[src/rtl/seq_mult_pkg.sv]
// Shared constants and types for the sequential shift-add multiplier.
package seq_mult_pkg;

  // Default operand width; the product is twice as wide.
  localparam int unsigned WIDTH_DEFAULT = 24;
  localparam int unsigned PROD_WIDTH_DEFAULT = 2 * WIDTH_DEFAULT;

  // Controller states.
  typedef enum logic [1:0] {
    StIdle = 2'd0,
    StBusy = 2'd1,
    StDone = 2'd2
  } state_e;

  // Width of an iteration counter that must reach the value 'width'.
  function automatic int unsigned cnt_width(input int unsigned width);
    return $clog2(width + 1);
  endfunction

endpackage

[src/rtl/seq_mult_datapath.sv]
// Operand/accumulator registers and the radix-2 shift-add step.
// load latches fresh operands and clears the accumulator; step performs one
// partial-product iteration. sum_next is the accumulator value this step
// would produce, so the controller can capture the final sum on the last step.
module seq_mult_datapath
  import seq_mult_pkg::*;
#(
  parameter int unsigned WIDTH = WIDTH_DEFAULT
) (
  input  logic                 clk,
  input  logic                 rst,
  input  logic                 load,
  input  logic                 step,
  input  logic [WIDTH-1:0]     input0,
  input  logic [WIDTH-1:0]     input1,
  output logic [2*WIDTH-1:0]   sum_next
);

  logic [2*WIDTH-1:0] mcand_q;
  logic [2*WIDTH-1:0] mcand_d;
  logic [WIDTH-1:0]   mplier_q;
  logic [WIDTH-1:0]   mplier_d;
  logic [2*WIDTH-1:0] acc_q;
  logic [2*WIDTH-1:0] acc_d;

  // Add the shifted multiplicand when the current multiplier LSB is set.
  always_comb begin
    sum_next = acc_q + (mplier_q[0] ? mcand_q : '0);
  end

  // Next-state selection: load has priority over step.
  always_comb begin
    mcand_d  = mcand_q;
    mplier_d = mplier_q;
    acc_d    = acc_q;
    if (load) begin
      mcand_d  = {{WIDTH{1'b0}}, input0};
      mplier_d = input1;
      acc_d    = '0;
    end else if (step) begin
      mcand_d  = mcand_q << 1;
      mplier_d = mplier_q >> 1;
      acc_d    = sum_next;
    end
  end

  // Datapath registers with synchronous reset.
  always_ff @(posedge clk) begin
    if (rst) begin
      mcand_q  <= '0;
      mplier_q <= '0;
      acc_q    <= '0;
    end else begin
      mcand_q  <= mcand_d;
      mplier_q <= mplier_d;
      acc_q    <= acc_d;
    end
  end

endmodule

[src/rtl/seq_mult24.sv]
// Sequential unsigned WIDTH x WIDTH multiplier with start/ready handshake.
// One partial product per clock: accept (E0), WIDTH steps (E1..E24, product
// written on the last), one DONE cycle with ready high, then back to IDLE.
module seq_mult24
  import seq_mult_pkg::*;
#(
  parameter int unsigned WIDTH = WIDTH_DEFAULT
) (
  input  logic                 clk,
  input  logic                 rst,
  input  logic                 start,
  input  logic [WIDTH-1:0]     input0,
  input  logic [WIDTH-1:0]     input1,
  output logic                 ready,
  output logic [2*WIDTH-1:0]   output0
);

  localparam int unsigned CntW = cnt_width(WIDTH);
  localparam logic [CntW-1:0] LastCnt = CntW'(WIDTH - 1);

  state_e             state_q;
  state_e             state_d;
  logic [CntW-1:0]    cnt_q;
  logic [CntW-1:0]    cnt_d;
  logic               ready_q;
  logic               ready_d;
  logic [2*WIDTH-1:0] output0_q;
  logic [2*WIDTH-1:0] output0_d;

  logic               load;
  logic               step;
  logic               last;
  logic [2*WIDTH-1:0] sum_next;

  seq_mult_datapath #(
    .WIDTH (WIDTH)
  ) u_datapath (
    .clk      (clk),
    .rst      (rst),
    .load     (load),
    .step     (step),
    .input0   (input0),
    .input1   (input1),
    .sum_next (sum_next)
  );

  // Datapath enables; start only matters in IDLE.
  always_comb begin
    load = (state_q == StIdle) && start;
    step = (state_q == StBusy);
    last = step && (cnt_q == LastCnt);
  end

  // Controller next state, counter, and registered outputs.
  always_comb begin
    state_d   = state_q;
    cnt_d     = cnt_q;
    ready_d   = 1'b0;
    output0_d = output0_q;
    unique case (state_q)
      StIdle: begin
        if (start) begin
          state_d = StBusy;
          cnt_d   = '0;
        end
      end
      StBusy: begin
        cnt_d = cnt_q + 1'b1;
        if (last) begin
          state_d   = StDone;
          ready_d   = 1'b1;
          output0_d = sum_next;
        end
      end
      StDone: begin
        // Always return to IDLE so a held start launches one cycle later.
        state_d = StIdle;
      end
      default: begin
        state_d = StIdle;
      end
    endcase
  end

  // Controller registers with synchronous reset; reset aborts any operation.
  always_ff @(posedge clk) begin
    if (rst) begin
      state_q   <= StIdle;
      cnt_q     <= '0;
      ready_q   <= 1'b0;
      output0_q <= '0;
    end else begin
      state_q   <= state_d;
      cnt_q     <= cnt_d;
      ready_q   <= ready_d;
      output0_q <= output0_d;
    end
  end

  assign ready   = ready_q;
  assign output0 = output0_q;

endmodule

[config.mk]
export PLATFORM = asap7
export DESIGN_NAME = seq_mult24
export DESIGN_NICKNAME = d
export VERILOG_FILES = /design/src/rtl/seq_mult_pkg.sv /design/src/rtl/seq_mult_datapath.sv /design/src/rtl/seq_mult24.sv
export SDC_FILE = /design/constraint.sdc
export NUM_CORES = 1
export LEC_CHECK = 0
export ABC_AREA = 1
export BUFFER_PORTS_ARGS = -buffer_cell BUFx2_ASAP7_75t_R
export CORE_MARGIN = 1
export CORE_UTILIZATION = 25
export CORNER = WC
export CTS_CLUSTER_SIZE = 12
export DETAILED_ROUTE_END_ITERATION = 16
export PLACE_DENSITY = 0.47
export RECOVER_POWER = 50
export SYNTH_ARGS = -nofsm -noshare
export SYNTH_HDL_FRONTEND = slang
export SYNTH_SLANG_ARGS = --single-unit
[constraint.sdc]
# times in ps, capacitances in fF
create_clock -name clk -period 1040 [get_ports clk]
set_input_delay 0 -clock clk [delete_from_list [all_inputs] [get_ports clk]]
set_output_delay 0 -clock clk [all_outputs]
set_load 5 [all_outputs]
==> flow_summary_export.csv, run 1 <==
group,metric,value,unit
outcome,outcome,"finished with violations",
outcome,violations,"capacitance limit, slew limit",
logic_synthesis,synth_compound_area_share,32.57,%
floorplanning,num_rows,101,
worst_hold_path,hp-class,"input port to flop",
logic_synthesis,synth_fa_ha_area_share,0.1763,%
critical_path,crit_type,"flop to flop",
route,first_pass_iters,3,
logic_synthesis,ys.flop_type,"DFFHQNx1",
route,vias_per_cell,6.568,
floorplanning,core,751.0,um2
grt,overflow,0,
clock_network,ctsResizeCount,0,
sta,clock_skew,12.63,ps
sta,whs,1.489,ps
logic_synthesis,avgSynthCellArea,0.1175,um2
logic_synthesis,synth_comb_area_leader,"compound AO/OA/AOI/OAI gates",
logic_synthesis,yosys.cell_types.count,37,
critical_path,reg2reg_slack,168,ps
clock_network,clk_pin_slew,20,ps
final_layout,final_common_cell,"BUFx2",
clock_network,clockBufferDepth,2,
power,p_per_area,2097,nW/um2
sta,rsz0062_at_grt,"false",
clock_network,hold_buffers,176,
logic_synthesis,synth-seq-area-share,26.99,%
place,gp_congestion,0.5748,
clock_network,clock_sinks,176,
logic_synthesis,syn_area,190.2,um2
sta,worst_pin_slew,715.8,ps
clock_network,cts-htree-levels,4,
clock_network,postCtsSetupBuffers,0,
sta,setup_viol,0,
sta,fmax,1147,MHz
floorplanning,dieWidth,29.58,um
clock_network,cts_root_buffer,"BUFx8",
sta,tns,0,ps
grt,grt_start_max_net_pins,60,
logic_synthesis,yosys_warnings,1,
critical_path,start_kind,"flop",
logic_synthesis,async_reset_ff_share,0,%
final_layout,final_nets,1905,
logic_synthesis,synth_simple_gate_area_share,24.89,%
route,antenna_left,0,
final_layout,drive_above_1_share,30.06,%
sta,period_minus_slack,871.8,ps
final_layout,syn_to_final_growth,16.36,%
final_layout,most-common-layout-cells,"BUFx2 (285), AOI21x1 (230), NOR2x1 (216)",
logic_synthesis,synth_xor_area_share,6.700,%
route,totalWireLength,4672,um
clock_network,clk_latency,122,ps
route,via_count,13918,
floorplanning,initial_core_util,25.32,%
final_layout,fillCellCount,3475,
critical_path,end_kind,"flop",
floorplanning,io_pins,100,
floorplanning,dieArea,875.0,um2
flow_run,maxCapViolations,1,
floorplanning,dieHeight,29.58,um
place,port_buffers,99,
place,dp_cells,1911,
critical_path,crit_arrival,963,ps
grt,grt_pass1_vias,13253,
route,wl_per_cell,2.205,um
final_layout,stdcell_count,2119,
place,place_hpwl,3622,um
route,drtIter0Drc,147,
critical_path,cp.required,1132,ps
route,drc,0,
sta,finalCritPeriodShare,83.82,%
final_layout,antennaDiodeCount,0,
grt,grt_pass1_wl,7246,um
critical_path,critPathMaxFanout,53,
final_layout,multi_input_comb_area,122.3,um2
power,worst_ir_drop_vdd,1113,uV
grt,track_usage,6.686,%
clock_network,cts_made_buffers,17,
sta,final-max-slew-violation-count,148,
logic_synthesis,synthCells,1618,
sta,max_slew_margin,-123.7,%
final_layout,final-seq-area,51.35,um2
power,leakagePower,2811,nW
clock_network,cts_tree,"built",
sta,hold_viol,0,
logic_synthesis,ys_ff_latch,176,
logic_synthesis,syn_nets,1670,
per-stage QoR:
stage / power, mW / setup WS [ps] / cell area, um2 / utilization [%]
detailed placement: 0.2520 / 289.6 / 199.8 / 26.60
finish: 0.4641 / 168.2 / 221.3 / 29.47
CTS: 0.4679 / 280.3 / 221.5 / 29.50
global placement: 0.2517 / 296.4 / 199.8 / 26.60
floorplan: 0.2437 / 443.1 / 190.2 / -
global route: 0.4787 / 124.9 / 221.3 / 29.47
layer usage:
metal | global-route usage [%] | up-vias | routed length, um
M1 | - | 5685 | -
M2 | 15.98 | 7731 | 2074
M5 | 1.317 | 0 | 71
M4 | 1.547 | 65 | 223
M6 | 0 | 0 | 0
M7 | 0 | - | 0
M3 | 13.58 | 437 | 2302
report_power, final:
group          internal [mW]  switching, mW  total, mW
combinational         0.0362         0.0429     0.0813
sequential             0.168        0.00862      0.177
clock                  0.136         0.0696      0.206
total                  0.340          0.121      0.464
cells by family (layout without fill, tap and decap cells):
logic type / after synthesis / after routing
AO/OA/AOI/OAI: 585 / 585
XOR/XNOR: 79 / 79
adder cells (fa/ha/maj): 2 / 2
buffers and inverters: 297 / 545
flip-flops: 176 / 176
AND/OR/NAND/NOR: 479 / 479
state kept, by name (all words and copies together), names as in the netlist:
signal and count:
cnt_q 5, output0 48, ready 1, state_q 2
u_datapath.acc_q 48, u_datapath.mcand_q 48, u_datapath.mplier_q 24
layout make-up:
class                      instances  area share (%)
clock buffer                      28           3.742
clock inverter                     4          0.2833
inverter                         223           4.539
multi-input combinational       1145           55.27
sequential                       176           23.20
tap                              253           3.334
timing repair buffer             290           9.626
worst paths after layout:
check             cells past startpoint                                  to                    start
setup reg to reg                      8  u_datapath.mcand_q[5]$_SDFFE_PP0P_  state_q[1]$_SDFFE_PP0P_
hold reg to reg                       1               cnt_q[1]$_SDFFE_PP0P_    cnt_q[0]$_SDFFE_PP0P_
setup / recovery                      8  u_datapath.mcand_q[5]$_SDFFE_PP0P_  state_q[1]$_SDFFE_PP0P_
hold / removal                        4             state_q[0]$_SDFFE_PP0P_                    start
synthesized netlist by cell type (3+ instances only):
cell | instances | share of area (%)
AND2x2 | 34 | 1.6
AND2x4 | 8 | 0.61
AND3x1 | 19 | 0.87
AO21x1 | 214 | 9.8
AOI21x1 | 230 | 14
AOI221x1 | 4 | 0.43
BUFx12f | 5 | 0.69
BUFx2 | 65 | 2.5
DFFHQNx1 | 176 | 27
INVx1 | 209 | 4.8
INVx2 | 13 | 0.40
NAND2x1 | 109 | 5.0
NAND2x2 | 21 | 1.6
NAND3x1 | 10 | 0.84
NOR2x1 | 215 | 9.9
NOR2x2 | 39 | 3.0
NOR3x1 | 4 | 0.34
OA211x2 | 4 | 0.25
OA21x2 | 39 | 2.1
OAI21x1 | 89 | 5.5
OR3x1 | 15 | 0.69
XNOR2x1 | 3 | 0.28
XNOR2x2 | 7 | 0.59
XOR2x2 | 67 | 5.7
critical path, stage by stage, from the launching register on:
cell and delay, ps:
DFFHQNx1 89, AND3x1 59, INVx1 312, BUFx3 187
NOR2x1 38, BUFx2 37, AO21x1 32, BUFx2 31
AOI21x1 17
Note: power is estimated with default switching activity, not from simulation.
==> run 2: changes to the inputs <==
- ABC_AREA: 1 -> 0
- PLACE_DENSITY: 0.47 -> 0.48
- clock period: 1040 -> 759 ps (I/O delays scaled with it)
==> run 2 against run 1 <==
Effect of this change: the run ends with slew limit unresolved; maximum frequency rose by 18%; highest routed layer unchanged; cell area rose by 8.2%; sequential share of layout area fell by 1.8 points; critical path type unchanged; register-to-register slack got worse by 150 ps; largest power group unchanged; routed wire length rose by 23%; via count rose by 18%.
==> flow_summary_export.csv, run 2 <==
group,metric,value,unit
outcome,outcome,"finished with violations",
outcome,violations,"slew limit",
grt,gr-max-usage-layer,"M2",
clock_network,clockBufferDepth,2,
sta,clock_skew,27.14,ps
grt,gr-usage-m3,13.51,%
final_layout,stdcell_area,239.5,um2
grt,grt_use_m4,1.800,%
grt,grt_pass1_vias,14732,
final_layout,syn_to_final_growth,11.17,%
final_layout,stdcell_count,2167,
sta,setup_viol,0,
logic_synthesis,synth-seq-area-share,23.82,%
critical_path,crit_slowest_cell,"DFFHQNx3",
logic_synthesis,synth.top_cells.by_count,"DFFHQNx1 (176), BUFx2 (159), INVx1 (153), AO21x1 (127)",
worst_hold_path,hp-class,"input port to flop",
critical_path,start_kind,"flop",
logic_synthesis,avgSynthCellArea,0.1231,um2
logic_synthesis,synthCells,1751,
final_layout,final_common_cell,"BUFx2",
clock_network,clk_latency,135,ps
clock_network,cts_tree,"built",
grt,overflow,0,
grt,track_usage,6.963,%
critical_path,critPathMaxFanout,32,
floorplanning,initial_core_util,25.20,%
grt,grt_util_m2,17.49,%
grt,grt_pass1_wl,8603,um
sta,hold_viol,0,
logic_synthesis,ys_ff_latch,176,
logic_synthesis,synth.top_cell.area_share,23.82,%
flow_run,maxCapViolations,0,
clock_network,clk_pin_slew,22,ps
floorplanning,dieHeight,31.36,um
critical_path,critPathMaxStageDelay,120,ps
sta,rsz0062_at_grt,"false",
route,first_pass_iters,4,
clock_network,cts-htree-levels,4,
sta,whs,4.563,ps
route,via_count,16428,
clock_network,cts_made_buffers,17,
floorplanning,io_pins,100,
route,drtIter0Drc,499,
sta,tns,0,ps
sta,final-max-slew-violation-count,185,
place,port_buffers,99,
logic_synthesis,syn_area,215.5,um2
critical_path,crit_arrival,844,ps
logic_synthesis,ys.flop_type,"DFFHQNx1",
route,vias_per_cell,7.581,
critical_path,end_kind,"flop",
route,antenna_left,0,
route,totalWireLength,5760,um
final_layout,utilization,28.01,%
logic_synthesis,yosys_warnings,1,
final_layout,final_nets,1937,
clock_network,cts_root_buffer,"BUFx8",
logic_synthesis,yosys.cell_types.count,46,
critical_path,worstPathCellList,"BUFx6f -> BUFx6f -> NOR2x1 -> XNOR2x2 -> AO32x1 -> AND2x2 -> AO21x1 -> OR4x1 -> OA211x2 -> OA211x2 -> AND2x4",
clock_network,postCtsSetupBuffers,0,
sta,fmax,1355,MHz
critical_path,cp.required,865,ps
place,placed_area,220.5,um2
final_layout,drive_above_1_share,44.25,%
logic_synthesis,synth_top_cell_by_area,"DFFHQNx1",
route,drc,0,
sta,finalCritPeriodShare,97.20,%
sta,max_slew_margin,-73.90,%
floorplanning,dieArea,983.3,um2
grt,grt_start_max_net_pins,83,
place,dp_cells,1982,
clock_network,clock_sinks,176,
final_layout,most-common-layout-cells,"BUFx2 (283), DFFHQNx1 (175), INVx1 (152)",
critical_path,crit_type,"flop to flop",
floorplanning,dieWidth,31.36,um
logic_synthesis,async_reset_ff_share,0,%
final_layout,antennaDiodeCount,0,
floorplanning,core,855.0,um2
logic_synthesis,syn_nets,1803,
floorplanning,num_rows,108,
place,gp_congestion,0.5908,
sta,worst_pin_slew,556.5,ps
power,p_per_area,2597,nW/um2
logic_synthesis,synthTopCellsByArea,"DFFHQNx1 (24%), OA211x2 (6.1%), BUFx2 (5.4%)",
route,wl_per_cell,2.658,um
power,worst_ir_drop_vdd,1720,uV
place,place_hpwl,4316,um
sta,period_minus_slack,737.7,ps
logic_synthesis,yosysMostFrequentCell,"DFFHQNx1",
power,leakagePower,3090,nW
run 2: worst max-delay path, delay by kind of cell (launching register included):
family                 cells  cell delay, ps
AO/OA/AOI/OAI              4             239
buffers and inverters      2             113
flip-flops                 1             120
AND/OR/NAND/NOR            4             178
XOR/XNOR                   1              63
run 2: cells by family after synthesis:
family	after synthesis	synth area share, %
flops	176	23.82
fa+ha+maj	34	2.104
compound gates	564	32.61
xor+xnor	123	9.271
buf+inv	335	9.785
simple gates	519	22.41
run 2: per-stage QoR:
stage               total power [mW]  worst slack, ps
floorplan                     0.3554           -56.85
global placement              0.3646            34.91
detailed placement            0.3649            29.39
CTS                           0.6245            29.44
global route                  0.6412            1.443
finish                        0.6220            21.26
run 2: layer usage:
layer	vias to the layer above	routed length, um	part of all wire (%)
M5	0	56	0.97
M7	-	0	0
M4	66	414	7.2
M1	6334	-	-
M3	761	2701	47
M2	9267	2587	45
M6	0	0	0
run 2: what timing repair did:
action | 4_1_cts | 5_1_grt
hold endpoints to repair | 54 | 0
gates resized for setup | 0 | 0
hold buffers | 155 | 0
run 2: area by class of cell:
cell class | instances | area [um2]
Sequential cell | 176 | 51.35
Clock buffer | 19 | 6.182
Clock inverter | 11 | 1.793
Multi-Input combinational cell | 1240 | 143.3
Fill cell | 3876 | 615.5
Timing Repair Buffer | 296 | 22.22
Inverter | 154 | 6.765
Tap cell | 271 | 7.902
run 2: where the power goes:
group / switching [mW] / total, mW / internal (mW)
sequential: 0.0169 / 0.248 / 0.231
clock: 0.104 / 0.252 / 0.148
combinational: 0.0601 / 0.122 / 0.0592
total: 0.181 / 0.622 / 0.438
run 2: path summary, 6_finish.rpt:
| path | start | endpoint | slack [ps] | cells after the start |
|---|---|---|---|---|
| setup reg to reg | u_datapath.mplier_q[0]$_SDFFE_PP0P_ | u_datapath.acc_q[34]$_SDFFE_PP0P_ | 21 | 11 |
| hold / removal | start | u_datapath.mplier_q[22]$_SDFFE_PP0P_ | 5 | 3 |
| setup / recovery | u_datapath.mplier_q[0]$_SDFFE_PP0P_ | u_datapath.acc_q[34]$_SDFFE_PP0P_ | 21 | 11 |
| hold reg to reg | u_datapath.mplier_q[10]$_SDFFE_PP0P_ | u_datapath.mplier_q[10]$_SDFFE_PP0P_ | 85 | 1 |
==> run 3: changes to the inputs <==
- CORE_ASPECT_RATIO: default -> 0.8
- CORE_UTILIZATION: 25 -> 56
- PLACE_DENSITY: 0.48 -> 0.84
==> run 3 against run 2 <==
Effect of this change: cell area is 3.3% lower; setup slack better by 14 ps; combinational power decreased by 4%; highest routed layer is now M7; largest cell class unchanged; power is 0.63% higher; die area shrank 52%; count of clock-buffer cells in the layout increased by 2; first-iteration DRC count up 20%; the flow still finishes with violations (slew limit); hold slack worse by 1.9 ps; largest power group unchanged; routed wire length down 12%.
==> flow_summary_export.csv, run 3 (same netlist as run 2, synthesis figures left out) <==
group,metric,value,unit
final_layout,multi_input_comb_area,143.3,um2
grt,track_usage,12.93,%
clock_network,clk_pin_slew,21,ps
final_layout,most-common-layout-cells,"BUFx2 (232), DFFHQNx1 (175), INVx1 (152)",
worst_hold_path,hold_depth,6,
final_layout,syn_to_final_growth,7.464,%
final_layout,final_common_cell,"BUFx2",
final_layout,stdcell_count,1971,
worst_hold_path,hp-class,"input port to flop",
floorplanning,io_pins,100,
outcome,violations,"slew limit",
place,placed_area,215.3,um2
clock_network,cts_root_buffer,"BUFx8",
final_layout,final-seq-area,51.35,um2
critical_path,cp.required,864,ps
worst_hold_path,min_to,"u_datapath.mcand_q[4]$_SDFFE_PP0P_",
route,drc,0,
outcome,outcome,"finished with violations",
place,place_hpwl,3574,um
flow_run,maxCapViolations,0,
grt,grt_pass1_vias,15115,
route,wl_per_cell,2.564,um
critical_path,r2r_cells,11,
route,vias_per_cell,8.455,
grt,grt_pass1_wl,7793,um
critical_path,crit_arrival,828,ps
floorplanning,core,377.9,um2
critical_path,reg2reg_slack,35,ps
floorplanning,num_rows,64,
grt,grt_start_max_net_pins,96,
floorplanning,dieArea,467.7,um2
critical_path,critPathMaxFanout,32,
place,gp_congestion,0.6328,
sta,clock_skew,10.56,ps
route,totalWireLength,5054,um
place,dp_cells,1829,
final_layout,stdcell_area,231.5,um2
power,worst_ir_drop_vdd,3066,uV
sta,setup_viol,0,
sta,rsz0062_at_grt,"false",
clock_network,ctsResizeCount,0,
sta,fmax,1382,MHz
sta,period_minus_slack,723.6,ps
final_layout,utilization,61.27,%
route,via_count,16665,
sta,max_slew_margin,-57.27,%
route,first_pass_iters,5,
sta,worst_pin_slew,503.3,ps
final_layout,antennaDiodeCount,0,
floorplanning,dieWidth,23.93,um
power,p_total,625.9,uW
place,port_buffers,99,
critical_path,crit_type,"flop to flop",
grt,overflow,0,
place,pre_cts_ws,51.10,ps
clock_network,postCtsSetupBuffers,0,
clock_network,clock_sinks,176,
route,antenna_left,0,
final_layout,final_nets,1883,
sta,finalCritPeriodShare,95.34,%
critical_path,r2r-start,"u_datapath.mplier_q[0]$_SDFFE_PP0P_",
critical_path,end_kind,"flop",
floorplanning,initial_core_util,57.01,%
critical_path,start_kind,"flop",
clock_network,cts_tree,"built",
critical_path,r2r_end,"output0[45]$_SDFFE_PP0P_",
power,p_per_area,2703,nW/um2
clock_network,clockBufferDepth,2,
final_layout,drive_above_1_share,42.65,%
clock_network,cts-htree-levels,4,
sta,final-max-slew-violation-count,168,
route,drtIter0Drc,599,
floorplanning,dieHeight,19.54,um
final_layout,fillCellCount,1774,
sta,fin_ws,35.41,ps
sta,hold_viol,0,
power,leakagePower,3034,nW
worst_hold_path,hp-start,"input0[4]",
clock_network,clk_latency,118,ps
clock_network,cts_made_buffers,17,
clock_network,hold_buffers,110,
run 3: cell types whose count changed in the layout (fill, tap and decap cells not counted):
cell,change
INVx6,+3
BUFx10,+1
BUFx2,-51
BUFx5,-2
CKINVDCx5p33,+2
INVx5,-3
AO21x1,+1
BUFx24,+1
AO21x2,-1
BUFx6f,-1
AO22x2,+1
AO22x1,-1
CKINVDCx6p67,-3
run 3: per-stage QoR:
| stage | setup TNS, ps | hold slack [ps] |
|---|---|---|
| finish | 0 | 2.642 |
| global route | 0 | 0.9780 |
| CTS | 0 | 0.02641 |
| detailed placement | 0 | 65.96 |
| global placement | 0 | 66.98 |
| floorplan | -1066 | 39.44 |
run 3: worst max path at each step:
stage / startpoint / endpoint / slack [ps] / cells past startpoint
floorplan: u_datapath.mplier_q[0]$_SDFFE_PP0P_ / output0[30]$_SDFFE_PP0P_ / -57 / 17
global placement: u_datapath.mplier_q[0]$_SDFFE_PP0P_ / output0[27]$_SDFFE_PP0P_ / 60 / 11
detailed placement: u_datapath.mplier_q[0]$_SDFFE_PP0P_ / output0[41]$_SDFFE_PP0P_ / 51 / 11
CTS: u_datapath.mplier_q[0]$_SDFFE_PP0P_ / output0[45]$_SDFFE_PP0P_ / 45 / 11
global route: u_datapath.mplier_q[0]$_SDFFE_PP0P_ / output0[27]$_SDFFE_PP0P_ / 14 / 11
finish: u_datapath.mplier_q[0]$_SDFFE_PP0P_ / output0[45]$_SDFFE_PP0P_ / 35 / 11
run 3: metal layers:
layer,GRT usage (%),vias up,routed length (um)
M7,0.05989,-,2
M6,0.01369,2,6
M5,3.157,8,155
M4,4.785,166,759
M3,24.12,1325,2337
M2,31.24,8936,1792
M1,-,6228,-
run 3: final cells by class:
class                   instances  area share [%]
inverters                     154           2.922
clock inverters                10          0.6171
multi-input cells            1240           61.90
clock buffers                  21           2.947
flip-flops and latches        176           22.18
well taps                     128           1.612
repair buffers                242           7.827
run 3: worst max-delay path, cell delays in order (launching register included):
cell and delay (ps):
DFFHQNx3 103, BUFx6f 63, BUFx3 68, NOR2x1 39
XNOR2x1 46, AO32x1 67, AO21x1 43, AO21x1 39
AO222x2 72, OA211x2 59, OA211x2 52, AO221x1 49
run 3: where the power goes:
group | total, mW | leakage [nW] | internal (mW) | switching (mW)
Combinational | 0.117 | 2400 | 0.0558 | 0.0584
Sequential | 0.249 | 464 | 0.231 | 0.0180
Clock | 0.260 | 168 | 0.160 | 0.100
Total | 0.626 | 3030 | 0.446 | 0.176
